$ cat src/rtl/bcd_xs3_seq_ctrl_if.sv
// Operand/result bundle for the sequential binary -> BCD -> excess-3 converter.
`timescale 1ns/1ps
interface bcd_xs3_seq_ctrl_if #(
  parameter int N = 2,
  parameter int W = 8
);
  // Both channels use valid/ready. A transfer happens on a rising edge where valid
  // and ready are both high. Once valid is raised, it and its payload stay stable
  // until that edge. Ready may depend on state, but never on valid.
  logic           in_valid;
  logic           in_ready;
  logic [W-1:0]   bin_in;
  logic           out_valid;
  logic           out_ready;
  logic [4*N-1:0] bcd_out;
  logic [4*N-1:0] xs3_out;
  logic           ovf;

  modport master (
    output in_valid, bin_in, out_ready,
    input  in_ready, out_valid, bcd_out, xs3_out, ovf
  );

  modport slave (
    input  in_valid, bin_in, out_ready,
    output in_ready, out_valid, bcd_out, xs3_out, ovf
  );
endinterface

$ cat src/rtl/bcd_xs3_seq_ctrl.sv
// Sequential double-dabble binary-to-BCD converter. A single shared add-3 unit then
// produces the excess-3 code one digit per cycle.
`timescale 1ns/1ps
module bcd_xs3_seq_ctrl #(
  parameter int N = 2,
  parameter int W = 8
) (
  input  logic                  clk,
  input  logic                  rst_n,
  bcd_xs3_seq_ctrl_if.slave     bus,
  output logic [1:0]            dbg_state_o
);

  localparam int BW = 4 * N;
  localparam int CW = $clog2(W + 1);
  localparam int DW = (N > 1) ? $clog2(N) : 1;

  typedef enum logic [1:0] {
    IDLE = 2'd0,
    CONV = 2'd1,
    XS3  = 2'd2,
    DONE = 2'd3
  } state_t;

  state_t          state_q, state_d;
  logic [W-1:0]    sr_q, sr_d;
  logic [BW-1:0]   acc_q, acc_d;
  logic            ovf_q, ovf_d;
  logic [CW-1:0]   cnt_q, cnt_d;
  logic [DW-1:0]   dig_q, dig_d;
  logic [BW-1:0]   xs3_acc_q, xs3_acc_d;
  logic [BW-1:0]   bcd_out_q, bcd_out_d;
  logic [BW-1:0]   xs3_out_q, xs3_out_d;
  logic            ovf_out_q, ovf_out_d;
  logic            rst_ok_q;

  logic [BW-1:0]   adj;
  logic [BW+W:0]   sh;
  logic [3:0]      cur_dig;
  logic [BW-1:0]   xs3_next;
  logic            accept;

  // Release is taken one edge after rst_n rises, so the first accept is on the second edge.
  always_ff @(posedge clk or negedge rst_n) begin
    if (!rst_n) rst_ok_q <= 1'b0;
    else        rst_ok_q <= 1'b1;
  end

  always_ff @(posedge clk or negedge rst_n) begin
    if (!rst_n) begin
      state_q   <= IDLE;
      sr_q      <= '0;
      acc_q     <= '0;
      ovf_q     <= 1'b0;
      cnt_q     <= '0;
      dig_q     <= '0;
      xs3_acc_q <= '0;
      bcd_out_q <= '0;
      xs3_out_q <= '0;
      ovf_out_q <= 1'b0;
    end else begin
      state_q   <= state_d;
      sr_q      <= sr_d;
      acc_q     <= acc_d;
      ovf_q     <= ovf_d;
      cnt_q     <= cnt_d;
      dig_q     <= dig_d;
      xs3_acc_q <= xs3_acc_d;
      bcd_out_q <= bcd_out_d;
      xs3_out_q <= xs3_out_d;
      ovf_out_q <= ovf_out_d;
    end
  end

  // Double-dabble correction: any digit >= 5 gets +3 before the shift.
  always_comb begin
    adj = acc_q;
    for (int i = 0; i < N; i++) begin
      if (acc_q[4*i +: 4] >= 4'd5) adj[4*i +: 4] = acc_q[4*i +: 4] + 4'd3;
    end
    sh = {1'b0, adj, sr_q} << 1;
  end

  // Shared add-3 unit. An overflowed result is saturated to all nines here.
  always_comb begin
    cur_dig  = ovf_q ? 4'h9 : acc_q[{dig_q, 2'b00} +: 4];
    xs3_next = xs3_acc_q;
    xs3_next[{dig_q, 2'b00} +: 4] = cur_dig + 4'd3;
  end

  assign accept = bus.in_valid && bus.in_ready;

  always_comb begin
    state_d   = state_q;
    sr_d      = sr_q;
    acc_d     = acc_q;
    ovf_d     = ovf_q;
    cnt_d     = cnt_q;
    dig_d     = dig_q;
    xs3_acc_d = xs3_acc_q;
    bcd_out_d = bcd_out_q;
    xs3_out_d = xs3_out_q;
    ovf_out_d = ovf_out_q;
    unique case (state_q)
      IDLE: begin
        if (accept) begin
          sr_d      = bus.bin_in;
          acc_d     = '0;
          ovf_d     = 1'b0;
          cnt_d     = CW'(W);
          dig_d     = '0;
          xs3_acc_d = '0;
          state_d   = CONV;
        end
      end
      CONV: begin
        acc_d = sh[BW+W-1:W];
        sr_d  = sh[W-1:0];
        ovf_d = ovf_q | sh[BW+W];
        cnt_d = cnt_q - CW'(1);
        if (cnt_q == CW'(1)) begin
          dig_d   = '0;
          state_d = XS3;
        end
      end
      XS3: begin
        xs3_acc_d = xs3_next;
        if (dig_q == DW'(N - 1)) begin
          bcd_out_d = ovf_q ? {N{4'h9}} : acc_q;
          xs3_out_d = xs3_next;
          ovf_out_d = ovf_q;
          state_d   = DONE;
        end else begin
          dig_d = dig_q + DW'(1);
        end
      end
      DONE: begin
        if (bus.out_ready) state_d = IDLE;
      end
      default: state_d = IDLE;
    endcase
  end

  // in_ready stays high throughout reset. After release it drops until the synchroniser settles.
  assign bus.in_ready  = (state_q == IDLE) && (rst_ok_q || !rst_n);
  assign bus.out_valid = (state_q == DONE);
  assign bus.bcd_out   = bcd_out_q;
  assign bus.xs3_out   = xs3_out_q;
  assign bus.ovf       = ovf_out_q;
  assign dbg_state_o   = state_q;

endmodule

$ cat src/flat_wrapper.sv
// flat-port wrapper written by rule: the top's interface ports become plain ports
module bcd_xs3_seq_ctrl_flat 
#(
  parameter int N = 2,
  parameter int W = 8
)
  (clk, rst_n, dbg_state_o, bus_in_valid, bus_bin_in, bus_out_ready, bus_in_ready, bus_out_valid, bus_bcd_out, bus_xs3_out, bus_ovf);
  bcd_xs3_seq_ctrl_if #(.N(N), .W(W)) bus_i ();
  input  logic clk;
  input  logic rst_n;
  output logic [1:0] dbg_state_o;
  input wire logic [$bits(bus_i.in_valid)-1:0] bus_in_valid;
  input wire logic [$bits(bus_i.bin_in)-1:0] bus_bin_in;
  input wire logic [$bits(bus_i.out_ready)-1:0] bus_out_ready;
  output wire logic [$bits(bus_i.in_ready)-1:0] bus_in_ready;
  output wire logic [$bits(bus_i.out_valid)-1:0] bus_out_valid;
  output wire logic [$bits(bus_i.bcd_out)-1:0] bus_bcd_out;
  output wire logic [$bits(bus_i.xs3_out)-1:0] bus_xs3_out;
  output wire logic [$bits(bus_i.ovf)-1:0] bus_ovf;
  assign bus_i.in_valid = bus_in_valid;
  assign bus_i.bin_in = bus_bin_in;
  assign bus_i.out_ready = bus_out_ready;
  assign bus_in_ready = bus_i.in_ready;
  assign bus_out_valid = bus_i.out_valid;
  assign bus_bcd_out = bus_i.bcd_out;
  assign bus_xs3_out = bus_i.xs3_out;
  assign bus_ovf = bus_i.ovf;
  bcd_xs3_seq_ctrl #(.N(N), .W(W)) u_core (.clk(clk), .rst_n(rst_n), .bus(bus_i), .dbg_state_o(dbg_state_o));
endmodule
$ cat config.mk
export PLATFORM = asap7
export DESIGN_NAME = bcd_xs3_seq_ctrl_flat
export DESIGN_NICKNAME = d
export VERILOG_FILES = /design/src/rtl/bcd_xs3_seq_ctrl_if.sv /design/src/rtl/bcd_xs3_seq_ctrl.sv /design/src/flat_wrapper.sv
export SDC_FILE = /design/constraint.sdc
export NUM_CORES = 1
export LEC_CHECK = 0
export CELL_PAD_IN_SITES_DETAIL_PLACEMENT = 0
export CELL_PAD_IN_SITES_GLOBAL_PLACEMENT = 2
export CORE_MARGIN = 1
export CORE_UTILIZATION = 46
export CORNER = TC
export CTS_CLUSTER_SIZE = 10
export DETAILED_ROUTE_END_ITERATION = 8
export DONT_BUFFER_PORTS = 1
export GPL_TIMING_DRIVEN = 0
export PLACE_DENSITY_LB_ADDON = 0.1
export SLEW_MARGIN = 0
export SYNTH_ARGS = -nofsm -noshare
export SYNTH_HDL_FRONTEND = slang
export SYNTH_SLANG_ARGS = --single-unit
$ cat constraint.sdc
# times in ps, capacitances in fF
create_clock -name clk -period 385 [get_ports clk]
set_input_delay 77 -clock clk [delete_from_list [all_inputs] [get_ports clk]]
set_output_delay 77 -clock clk [all_outputs]
set_load 2 [all_outputs]
Word level (Yosys, flattened, before mapping)
Index checks and enable logic that the tools add are counted.
- output and inout port bits: 21
- word-level logic and storage cells: 66
- flip-flop bits (word level): 50
- ROM bits: 0
- memories: 0
- memory bits (writable): 0
- bits of input ports: 12
- bits in latches: 0
- bitwise gates (word level): 1
- equality and inequality tests: 8
- magnitude comparators: 2
- divide/modulo/power cells: 0
- add/sub/neg operators: 6
- shift operators: 3
- reduce and logical (&&, ||, !) cells: 13
- multiply operators: 0
- multiplexer cells: 22
- operators by type and width (cell ; count):
    case mux 8 bit (2 select lines) ; 3
    2-to-1 mux 8 bit ; 3
    2-to-1 mux 4 bit ; 4
    adder 4 x 2 -> 4 bit, second input constant ; 3
    bitwise mux 8 bit ; 1
    >= comparator 4 x 3 -> 1 bit, second input constant ; 2
    2-to-1 mux 2 bit ; 4
    case mux 2 bit (4 select lines) ; 1
    case mux 4 bit (2 select lines) ; 1
    variable shift 4 x 5 -> 8 bit, first input constant ; 1
    variable part select 4 x 5 -> 8 bit ; 1
    variable part select 8 x 4 -> 4 bit ; 1
    != test 2 x 1 -> 1 bit, second input constant ; 3
    AND reduction 2 bit ; 3
    negation 3 -> 5 bit ; 1
    equality test 2 bit, second input constant ; 2
    equality test 4 x 1 -> 1 bit, second input constant ; 1
    AND reduction 4 bit ; 1
    nonzero test 2 bit ; 2
    subtractor 4 x 1 -> 4 bit, second input constant ; 1
    2-to-1 mux 1 bit ; 3
    case mux 1 bit (3 select lines) ; 1
    AND reduction 3 bit ; 1
    nonzero test 3 bit ; 1
    other kinds (9) ; 10

Longest topological paths before layout
Gate-level depths: netlist of the first run.
- depth in word-level cells: 6
- mapped depth: 6
- gate-level depth less buffers: 4

Worst setup path before layout of the first run
No wires, ideal clock.
- kind: reg2out
- start: register u_core.state_q[1] (netlist: u_core.dbg_state_o[1])
- end: output port bus_out_valid
- path slack: 150.6 ps
- arrival: 157.4 ps
- stages on the path, launching flop included: 5
- data required time: 308.0 ps
- path through: DFFASRHQNx1 > BUFx6f > BUFx3 > BUFx2 > NOR2x1
- cells in the longest elaborated chain, start to end: 1
- ends and longest elaborated chain (item ; line ; text):
    start, declared ; bcd_xs3_seq_ctrl.sv:25 ; state_t state_q, state_d;
    start signal, assigned ; bcd_xs3_seq_ctrl.sv:62 ; state_q <= state_d;
    equality test 2 bit ; bcd_xs3_seq_ctrl.sv:146 ; assign bus.out_valid = (state_q == DONE);
    end, declared ; flat_wrapper.sv:16 ; output wire logic [$bits(bus_i.out_valid)-1:0] bus_out_valid;
Every way passes these cells.

Worst setup path after layout of the first run
Same ends and word-level chain as after synthesis.

==> reports/qor_table.md, run 1 <==
| Group | Result | Value |
|:---|:---|:---|
| die | Num rows | 33 |
| placed design | Detailed placement HPWL | 514.3 µm |
| pwr | Cell Pwr Density | 18770 nW/µm² |
| die | Effective utilization at floorplan | 46.81% |
| critical path | Worst setup SP type | flop |
| critical path | Origin of the critical flop-to-flop path | u_core.dbg_state_o[0] |
| placed design | Setup slack after placement | 128.4 ps |
| clocking | Deepest clock path buffer count | 2 |
| clocking | Clock tree from TritonCTS | done |
| finish | Most frequent cells in the layout | TIEHIx1 (47), DFFASRHQNx1 (46), INVx1 (40), AO21x1 (30), AND3x1 (22) |
| pwr | Leak | 27.34 nW |
| route | Routed via count divided by cell count | 6.548 |
| clocking | Buffers inserted during post-CTS setup optimization | 0 |
| route | Remaining number of nets flagged by the antenna check after routing | 0 |
| critical path | Slowest Stage Delay on Critical Path | 67 ps |
| synth | Sequential cell area fraction in the yosys report | 46.65% |
| critical path | Worst setup startpoint | u_core.dbg_state_o[1] |
| route | Remaining DRCs | 0 |
| placed design | Number of port buffers | 0 |
| pwr | Worst IR drop on VDD | 3899 µV |
| clocking | Post-cts repair resize count | 0 |
| timing | Setup Total Neg Slack | 0 ps |
| critical path | CP max-delay cell | DFFASRHQNx1 |
| timing | Setup repair after global routing missed its margin | no |
| finish | Layout overhead on the synthesized area | 12.91% |
| timing | Max-slew headroom | 36.83% |
| worst hold path | Hold_sp | bus_bin_in[0] |
| timing | Final setup vio count | 0 |
| die | Die boundary width | 11.01 µm |
| timing | Transition time at the pin with the least slew margin | 202.1 ps |
| timing | Worst hold slack after final layout | 21.32 ps |
| synth | Synth warnings | 1 |
| outcome | Outcome | complete, no violations |
| route | Routed wirelength normalized by instance count | 1.901 µm |
| die | Die extent in y | 11.01 µm |
| clocking | H-tree depth reported by CTS | 2 |
| clocking | Hold Buf Count CTS | 1 |
| timing | Final Hold Vio Count | 0 |
| route | Initial DRT Pass Iterations | 4 |
| finish | Final net count | 328 |
| placed design | Instance count after placement with tap cells included | 374 |
| synth | Synth unique cells | 34 |
| timing | Post-route setup slack | 67.45 ps |
| critical path | Worst-path fanout max | 10 |
| synth | Number of flip-flops and latches in the synthesized netlist | 46 |
| worst hold path | Worst min-delay path category | input pin to flop |
| timing | Post-Route Skew | 6.176 ps |
| timing | Max Fclk | 3149 MHz |
| timing | Final slew viol count | 0 |
| pwr | Tot Pwr | 0.0007923 W |
| synth | Synth Instances | 262 |
| timing | Final clock period utilization by the worst path | 82.48% |
| synth | Mean area per synthesized cell | 0.1427 µm² |
| finish | Layout cell share with drive strength beyond 1 | 21.77% |
| placed design | Final Wtd Congestion | 0.5114 |
| synth | Synth Cell Area | 37.38 µm² |
| critical path | CP Class | flop to output pin |
| global route | GRT Total Usage | 7.677% |
| critical path | Ordered cell list for the critical path | BUFx6f > BUFx3 > BUFx2 > NOR2x1 |
| flow run | Number of maximum-capacitance constraint violations | 0 |
| global route | Global-route wire length before repair | 1192 µm |
| critical path | Crit path DAT | 241 ps |
| finish | Final Instance Count excl. Fillers | 383 |
| global route | Via count of the first global-routing pass | 2343 |
| clocking | Num CTS Buffers | 5 |
| clocking | Clock root buffer | BUFx2 |
| route | Final WL | 728 µm |
| die | Die area | 121.3 µm² |
| finish | Most frequent standard cell in the layout excluding fill and tap cells | TIEHIx1 |
| clocking | Clock network latency to the later pin of the worst-skew pair | 56 ps |
| die | Core region area | 79.87 µm² |
| timing | Clock period minus final worst setup slack | 317.6 ps |
| finish | Number of diodes added for antenna fixing | 0 |
| route | Total via count after detailed routing | 2508 |
| critical path | Sort of element at the end of the critical path | output pin |
| critical path | Required time of the critical path | 308 ps |
| clocking | Clock-pin slew on the worst setup and hold paths | 42 ps |
| global route | GR Overflow Total | 0 |
| route | DRC violation total after the first TritonRoute iteration | 53 |
| global route | Largest net degree at the start of global routing | 47 |
| clocking | TritonCTS sink count | 46 |
| die | Ports placed on the boundary | 33 |
[stage by stage]
stage / cell area (µm²) / utilization (%)
floorplan: 39.40 / -
global placement: 41.32 / 51.73
detailed placement: 41.32 / 51.73
CTS: 42.21 / 52.85
global route: 42.21 / 52.85
finish: 42.21 / 52.85
[worst paths after layout]
path,to,slack (ps),cells after the start
max,bus_out_valid,67,4
min,u_core.sr_q[0],21,1
max reg2reg,u_core.acc_q[7],127,6
min reg2reg,u_core.bus.xs3_out[5],53,1
max in group asynchronous,u_core.cnt_q[0],287,1
min in group asynchronous,u_core.acc_q[2],55,1
[cell usage after synthesis (all sizes together)]
cell type  count  area, µm²
AO21          30      2.624
AND2           8     0.8165
OA211          2     0.2333
OR3            7     0.6124
XOR2           3     0.4957
OA21          18      1.837
AOI22          1     0.1458
OR5            2     0.2333
OA221          2     0.4666
NOR2           2     0.1750
AND4           2     0.2041
AO211          1     0.2333
OR4            6     0.6124
AOI21          4     0.4666
XNOR2          2     0.3208
NAND2         16      1.400
NOR3           4     0.6415
DFFASRHQN     46      17.44
INV           41      1.852
TIEHI          1    0.04374
BUF           20      1.764
OAI21          7     0.8165
AO31           1     0.2333
AO32           5     0.5832
AND3          23      2.129
AO22           3     0.3937
OAI22          3     0.4374
OR2            2     0.1750
[where the power goes]
part	switching, W	total [W]	internal [W]
Clock	0.0000442	0.0000795	0.0000353
Sequential	0.0000423	0.000268	0.000226
Combinational	0.000242	0.000445	0.000202
Total	0.000329	0.000792	0.000464
[per-layer routing]
| layer | vias to the layer above | GRT usage (%) | wire (µm) |
|---|---|---|---|
| M4 | 20 | 2.346 | 57 |
| M1 | 940 | - | - |
| M3 | 120 | 16.02 | 367 |
| M7 | - | 0 | 0 |
| M6 | 0 | 0 | 0 |
| M5 | 0 | 1.889 | 18 |
| M2 | 1428 | 17.07 | 285 |
[cell type report]
type,count,area [µm²]
fill,448,37.66
sequential,46,17.44
multi-input combinational,154,16.29
tie,47,2.056
tap,66,1.925
inverter,41,1.852
buffer,20,1.764
clock buffer,8,0.8165
timing repair buffer,1,0.07290
[flip-flops by register name, indices dropped and copies added (netlist names)]
name / cells
u_core.acc_q: 8
u_core.bus.bcd_out: 8
u_core.bus.xs3_out: 8
u_core.sr_q: 8
u_core.cnt_q: 4
u_core.xs3_acc_q: 4
u_core.dbg_state_o: 2
u_core.bus.ovf: 1
u_core.dig_q: 1
u_core.ovf_q: 1
u_core.rst_ok_q: 1
[kinds of logic after synthesis]
| kind of cell | synth area share, % |
|---|---|
| buffers and inverters | 9.672 |
| flip-flops | 46.65 |
| AO/OA/AOI/OAI | 22.66 |
| AND/OR/NAND/NOR | 18.72 |
| other | 0.1170 |
| XOR/XNOR | 2.184 |
[critical path, delay by kind of cell, from the launching register on]
kind / cells / cell delay, ps
buf+inv: 3 / 90
flops: 1 / 67
simple gates: 1 / 25
Power figures use the tool's default switching activity.
==> inputs of run 2 (changes only) <==
CORE_UTILIZATION = 42   (was 46)
clock period = 320 ps   (was 385 ps; I/O delays follow)
==> run 2 against run 1 <==
  * Clock skew fell by 0.46 ps
  * Cell area grew 0.21%
  * Setup slack got worse by 55 ps
  * Routed wire length rose by 3.3%
  * Sequential power is 21% higher
  * Power increased by 22%
  * Global-route usage shrank 0.35 points
  * Core utilization decreased by 3.8 points
  * First-iteration DRC count rose by 49%
  * Sequential share of layout area decreased by 0.085 points
  * Non-clock buffer count unchanged
  * Largest cell class unchanged
  * Largest power group unchanged
==> reports/qor_table.md, run 2 (synthesis gave the netlist of run 1 again) <==
| Group | Result | Value | Change |
|:---|:---|:---|:---|
| timing | Setup Total Neg Slack | 0 ps | unchanged |
| timing | Final clock period utilization by the worst path | 96.07% |  |
| finish | Most frequent standard cell in the layout excluding fill and tap cells | TIEHIx1 |  |
| clocking | Num CTS Buffers | 5 | unchanged |
| route | Routed via count divided by cell count | 6.460 | -1.4% |
| route | Total M3 wirelength after detailed routing | 365 µm | -0.54% |
| global route | GRT Total Usage | 7.328% | -0.35 points |
| finish | Final Instance Count excl. Fillers | 385 | +0.52% |
| route | M2 wire length | 322 µm | +13% |
| timing | Final slew viol count | 0 | unchanged |
| clocking | Post-cts repair resize count | 0 | unchanged |
| clocking | TritonCTS sink count | 46 | unchanged |
| route | Initial DRT Pass Iterations | 2 | -2 |
| die | Num rows | 34 | +3.0% |
| route | Highest routed metal layer | M5 |  |
| timing | Setup repair after global routing missed its margin | no |  |
| global route | Global-route wire length before repair | 1248 µm | +4.7% |
| die | Ports placed on the boundary | 33 | unchanged |
| clocking | Clock tree from TritonCTS | done |  |
| critical path | Crit path DAT | 243 ps | +3 ps |
| critical path | Sort of element at the end of the critical path | output pin |  |
| clocking | Hold Buf Count CTS | 1 | unchanged |
| finish | Layout cell share with drive strength beyond 1 | 21.77% | unchanged |
| placed design | Instance count after placement with tap cells included | 376 | +0.53% |
| route | Remaining DRCs | 0 | unchanged |
| critical path | Worst-path fanout max | 10 | unchanged |
| finish | Fill count | 521 | +16% |
| clocking | Clock network latency to the later pin of the worst-skew pair | 56 ps | about the same |
| timing | Final setup vio count | 0 | unchanged |
| pwr | Cell Pwr Density | 22760 nW/µm² | +21% |
| timing | Worst hold slack after final layout | 5.250 ps | -16.07 ps |
| timing | Max-slew headroom | 35.05% | -1.8 points |
| route | Routed wirelength normalized by instance count | 1.953 µm | +2.8% |
| placed design | Placed instance area | 41.38 µm² | +0.14% |
| clocking | Clock-pin slew on the worst setup and hold paths | 42 ps | about the same |
| outcome | Outcome | complete, no violations |  |
| die | Die extent in y | 11.43 µm | +3.8% |
| finish | Final net count | 328 | unchanged |
| die | Core region area | 86.26 µm² | +8.0% |
| die | Die area | 130.7 µm² | +7.8% |
| route | DRC violation total after the first TritonRoute iteration | 79 | +49% |
| critical path | Worst setup SP type | flop |  |
| timing | Transition time at the pin with the least slew margin | 207.8 ps | +5.683 ps |
| global route | GR Overflow Total | 0 | unchanged |
| timing | Max Fclk | 3253 MHz |  |
| clocking | Deepest clock path buffer count | 2 | unchanged |
| pwr | Leak | 27.41 nW | +0.28% |
| placed design | Detailed placement HPWL | 529.5 µm | +3.0% |
| die | Effective utilization at floorplan | 43.34% | -3.5 points |
| global route | Via count of the first global-routing pass | 2446 | +4.4% |
| finish | Layout overhead on the synthesized area | 13.14% |  |
| timing | Post-Route Skew | 5.712 ps | -0.4640 ps |
| finish | End-of-flow core utilization | 49.04% | -3.8 points |
| finish | Final design instance area without fill | 42.30 µm² | +0.21% |
| pwr | Worst IR drop on VDD | 4247 µV | +8.9% |
| finish | Most frequent cells in the layout | TIEHIx1 (47), DFFASRHQNx1 (46), INVx1 (40), AO21x1 (30), AND3x1 (22) |  |
| worst hold path | Worst min-delay path category | input pin to flop |  |
| clocking | Clock root buffer | BUFx2 |  |
| flow run | Number of maximum-capacitance constraint violations | 0 | unchanged |
| global route | Largest net degree at the start of global routing | 47 | unchanged |
| finish | Number of diodes added for antenna fixing | 0 | unchanged |
| critical path | Register-to-register setup slack | 58 ps | -69 ps |
| die | Die boundary width | 11.43 µm | +3.8% |
| route | Final WL | 752 µm | +3.3% |
| clocking | H-tree depth reported by CTS | 2 | unchanged |
| route | M4 WL | 44 µm | -23% |
| route | Total via count after detailed routing | 2487 | -0.84% |
| placed design | Number of port buffers | 0 | unchanged |
| clocking | Buffers inserted during post-CTS setup optimization | 0 | unchanged |
| placed design | Final Wtd Congestion | 0.5360 | +4.8% |
| timing | Final Hold Vio Count | 0 | unchanged |
| critical path | CP Class | flop to output pin |  |
| critical path | Required time of the critical path | 256 ps | -52 ps |
| route | Remaining number of nets flagged by the antenna check after routing | 0 | unchanged |
| timing | Clock period minus final worst setup slack | 307.4 ps |  |
[run 2: changes by cell type in the layout (fill, tap and decap cells not counted)]
| cell | change |
|---|---|
| INVx3 | +1 |
| BUFx8 | -1 |
| BUFx2 | -1 |
| BUFx10 | +1 |
[run 2: worst max-delay path: stages, from the launching register on]
cell         delay (ps)
DFFASRHQNx1          67
BUFx6f               25
BUFx3                29
BUFx2                39
NOR2x1               27
[run 2: worst paths after layout]
path,cells past startpoint,end,start
min reg2reg,1,u_core.bus.bcd_out[3],u_core.bus.bcd_out[3]
max in group asynchronous,1,u_core.acc_q[3],rst_n
max reg2reg,6,u_core.acc_q[7],u_core.dbg_state_o[0]
min in group asynchronous,1,u_core.bus.xs3_out[3],rst_n
min,1,u_core.sr_q[0],bus_bin_in[0]
max,4,bus_out_valid,u_core.dbg_state_o[1]
[run 2: cell type report]
type,count,area (µm²),share of cell area [%]
Clock buffer,7,0.7727,1.827
Tap cell,68,1.983,4.688
Inverter,41,1.852,4.378
Tie cell,47,2.056,4.860
Clock inverter,1,0.07290,0.1724
Timing Repair Buffer,1,0.07290,0.1724
Multi-Input combinational cell,154,16.29,38.50
Buffer,20,1.764,4.171
Sequential cell,46,17.44,41.23
[run 2: stage by stage]
step	total power (W)	worst slack (ps)
after floorplan	0.0008046	87.23
after global placement	0.0008658	61.64
after detailed placement	0.0008692	61.45
after CTS	0.0009691	10.49
after global routing	0.001005	1.858
final	0.0009627	12.56
[run 2: layer usage]
| layer | vias to the layer above | GRT usage, % |
|---|---|---|
| M7 | - | 0 |
| M6 | 0 | 0 |
| M5 | 0 | 1.835 |
| M4 | 21 | 2.044 |
| M3 | 90 | 14.64 |
| M2 | 1435 | 17.29 |
| M1 | 941 | - |
[run 2: report_power, final]
part           internal (W)  switching [W]
combinational      0.000243       0.000296
clock             0.0000434      0.0000565
sequential         0.000272      0.0000516
==> inputs of run 3 (changes only) <==
CORE_ASPECT_RATIO = 1.4   (was unset)
PLACE_DENSITY = 0.82   (was unset)
PLACE_DENSITY_LB_ADDON = unset   (was 0.1)
==> run 3 against run 2 <==
  * Die area rose by 0.40%
  * Non-clock buffer count did not move
  * Sequential share of layout area fell by 0.38 points
  * Critical endpoint unchanged
  * Core utilization fell by 0.46 points
  * Largest power group unchanged
  * Register-to-register slack improved by 8 ps
==> reports/qor_table.md, run 3 (synthesis gave the netlist of run 1 again) <==
| Group | Result | Value | Change |
|:---|:---|:---|:---|
| clocking | Clock tree from TritonCTS | done |  |
| route | DRC violation total after the first TritonRoute iteration | 61 | -23% |
| pwr | Leak | 27.37 nW | -0.16% |
| timing | Final slew viol count | 0 | unchanged |
| flow run | Number of maximum-capacitance constraint violations | 0 | unchanged |
| clocking | Clock-pin slew on the worst setup and hold paths | 26 ps | -17 ps |
| outcome | Outcome | complete, no violations |  |
| clocking | Clock network latency to the later pin of the worst-skew pair | 58 ps | +2 ps |
| critical path | CP max-delay cell | DFFASRHQNx1 |  |
| timing | Setup repair after global routing missed its margin | no |  |
| route | Remaining number of nets flagged by the antenna check after routing | 0 | unchanged |
| timing | Setup Total Neg Slack | 0 ps | unchanged |
| die | Die area | 131.3 µm² | +0.40% |
| timing | Post-route setup slack | 16.92 ps | +4.360 ps |
| placed design | Number of port buffers | 0 | unchanged |
| finish | Layout overhead on the synthesized area | 14.20% |  |
| placed design | Detailed placement HPWL | 526.2 µm | -0.62% |
| finish | Most frequent standard cell in the layout excluding fill and tap cells | TIEHIx1 |  |
| clocking | H-tree depth reported by CTS | 2 | unchanged |
| die | Effective utilization at floorplan | 42.54% | -0.80 points |
| route | Final WL | 736 µm | -2.1% |
| pwr | Worst IR drop on VDD | 4431 µV | +4.3% |
| placed design | Final Wtd Congestion | 0.5257 | -1.9% |
| clocking | Buffers inserted during post-CTS setup optimization | 0 | unchanged |
| worst hold path | Worst min-delay path category | input pin to flop |  |
| die | Ports placed on the boundary | 33 | unchanged |
| clocking | Hold Buf Count CTS | 1 | unchanged |
| worst hold path | Endpoint, Worst Hold | u_core.sr_q[0] |  |
| timing | Transition time at the pin with the least slew margin | 200.6 ps | -7.206 ps |
| critical path | Endpoint of the worst-slack reg-to-reg timing path | u_core.acc_q[3] |  |
| finish | End-of-flow core utilization | 48.58% | -0.46 points |
| critical path | Register-to-register setup slack | 66 ps | +8 ps |
| clocking | TritonCTS sink count | 46 | unchanged |
| die | Core region area | 87.87 µm² | +1.9% |
| route | Routed via count divided by cell count | 6.195 | -4.1% |
| timing | Final clock period utilization by the worst path | 94.71% | -1.4 points |
| clocking | Clock root buffer | BUFx4 |  |
| critical path | Sort of element at the end of the critical path | output pin |  |
| timing | Worst hold slack after final layout | 8.501 ps | +3.251 ps |
| timing | Final Hold Vio Count | 0 | unchanged |
| route | Remaining DRCs | 0 | unchanged |
| die | Num rows | 41 | +21% |
| route | Total via count after detailed routing | 2472 | -0.60% |
| critical path | Required time of the critical path | 256 ps | about the same |
| clocking | Num CTS Buffers | 5 | unchanged |
| critical path | Reg2reg path depth | 6 | unchanged |
| clocking | Post-cts repair resize count | 0 | unchanged |
| critical path | Ordered cell list for the critical path | BUFx6f > BUFx3 > BUFx2 > NOR2x1 |  |
| critical path | CP Buf/Inv Count | 3 | unchanged |
| route | Routed wirelength normalized by instance count | 1.845 µm | -5.6% |
| global route | Largest net degree at the start of global routing | 47 | unchanged |
| critical path | Largest delay share family, worst path | buffers and inverters |  |
| global route | Global-route wire length before repair | 1181 µm | -5.4% |
| die | Die boundary width | 9.973 µm | -13% |
| worst hold path | Hold_sp | bus_bin_in[0] |  |
| critical path | Slowest Stage Delay on Critical Path | 62 ps | -5 ps |
| timing | Post-Route Skew | 3.749 ps | -1.963 ps |
| pwr | Cell Pwr Density | 22500 nW/µm² | -1.2% |
| finish | Layout cell share with drive strength beyond 1 | 21.77% | unchanged |
| timing | Final setup vio count | 0 | unchanged |
| critical path | Worst setup SP type | flop |  |
| global route | GRT Total Usage | 7.088% | -0.24 points |
| timing | Max Fclk | 3299 MHz | +1.4% |
| clocking | Deepest clock path buffer count | 2 | unchanged |
| die | Die extent in y | 13.16 µm | +15% |
| timing | Clock period minus final worst setup slack | 303.1 ps | -4.360 ps |
| critical path | Worst-path fanout max | 10 | unchanged |
| critical path | Crit path DAT | 239 ps | -4 ps |
| route | Initial DRT Pass Iterations | 3 | +1 |
| worst hold path | Number of cells on the worst hold path | 1 | unchanged |
| critical path | CP Class | flop to output pin |  |
| global route | Via count of the first global-routing pass | 2332 | -4.7% |
| timing | Max-slew headroom | 37.31% | +2.3 points |
| finish | Number of diodes added for antenna fixing | 0 | unchanged |
| critical path | Origin of the critical flop-to-flop path | u_core.dbg_state_o[0] |  |
| finish | Final net count | 328 | unchanged |
| global route | GR Overflow Total | 0 | unchanged |
| finish | Most frequent cells in the layout | TIEHIx1 (47), DFFASRHQNx1 (46), INVx1 (40), AO21x1 (30), AND3x1 (22) |  |
| placed design | Setup slack after placement | 65.06 ps | +3.607 ps |
-- run 3: cell types whose count changed in the layout (fill, tap and decap cells not counted) --
cell    previous run  this run
BUFx10             2         0
BUFx2             17        12
BUFx4              0         5
BUFx8              0         1
INVx3              1         2
-- run 3: area by class of cell --
class                           instances  area (µm²)
Buffer                                 20       1.764
Clock inverter                          2      0.1458
Timing Repair Buffer                    1     0.07290
Sequential cell                        46       17.44
Tap cell                               82       2.391
Inverter                               41       1.852
Tie cell                               47       2.056
Clock buffer                            6      0.6853
Fill cell                             488       45.18
Multi-Input combinational cell        154       16.29
-- run 3: metrics by stage --
step	std cells	cell area, µm²	power [W]
final	399	42.69	0.0009603
after global routing	399	42.69	0.0009996
after CTS	399	42.69	0.0009660
after detailed placement	390	41.79	0.0008652
after global placement	390	41.79	0.0008624
after floorplan	308	39.40	0.0008046
-- run 3: worst max-delay path by stage --
stage,from,cells after the start,end
3_3_place_gp,u_core.dbg_state_o[0],6,u_core.acc_q[3]
5_1_grt,u_core.dbg_state_o[1],4,bus_out_valid
2_1_floorplan,u_core.dbg_state_o[0],6,u_core.acc_q[7]
6_report,u_core.dbg_state_o[1],4,bus_out_valid
3_5_place_dp,u_core.dbg_state_o[0],6,u_core.acc_q[3]
4_1_cts,u_core.dbg_state_o[1],4,bus_out_valid
-- run 3: power breakdown --
| group | internal (W) | switching, W | leakage (nW) | total (W) |
|---|---|---|---|---|
| Sequential | 0.000273 | 0.0000508 | 7.75 | 0.000324 |
| Combinational | 0.000243 | 0.000295 | 18.6 | 0.000538 |
| Clock | 0.0000414 | 0.0000573 | 0.989 | 0.0000988 |
| Total | 0.000558 | 0.000403 | 27.4 | 0.000960 |
-- run 3: routing by layer --
layer | share of wire, % | routed length [µm] | global-route usage, % | vias up
M1 | - | - | - | 940
M2 | 36 | 263 | 14.43 | 1420
M3 | 54 | 401 | 15.56 | 91
M4 | 6.5 | 48 | 2.063 | 21
M5 | 3.3 | 24 | 2.307 | 0
M6 | 0 | 0 | 0 | 0
M7 | 0 | 0 | 0 | -
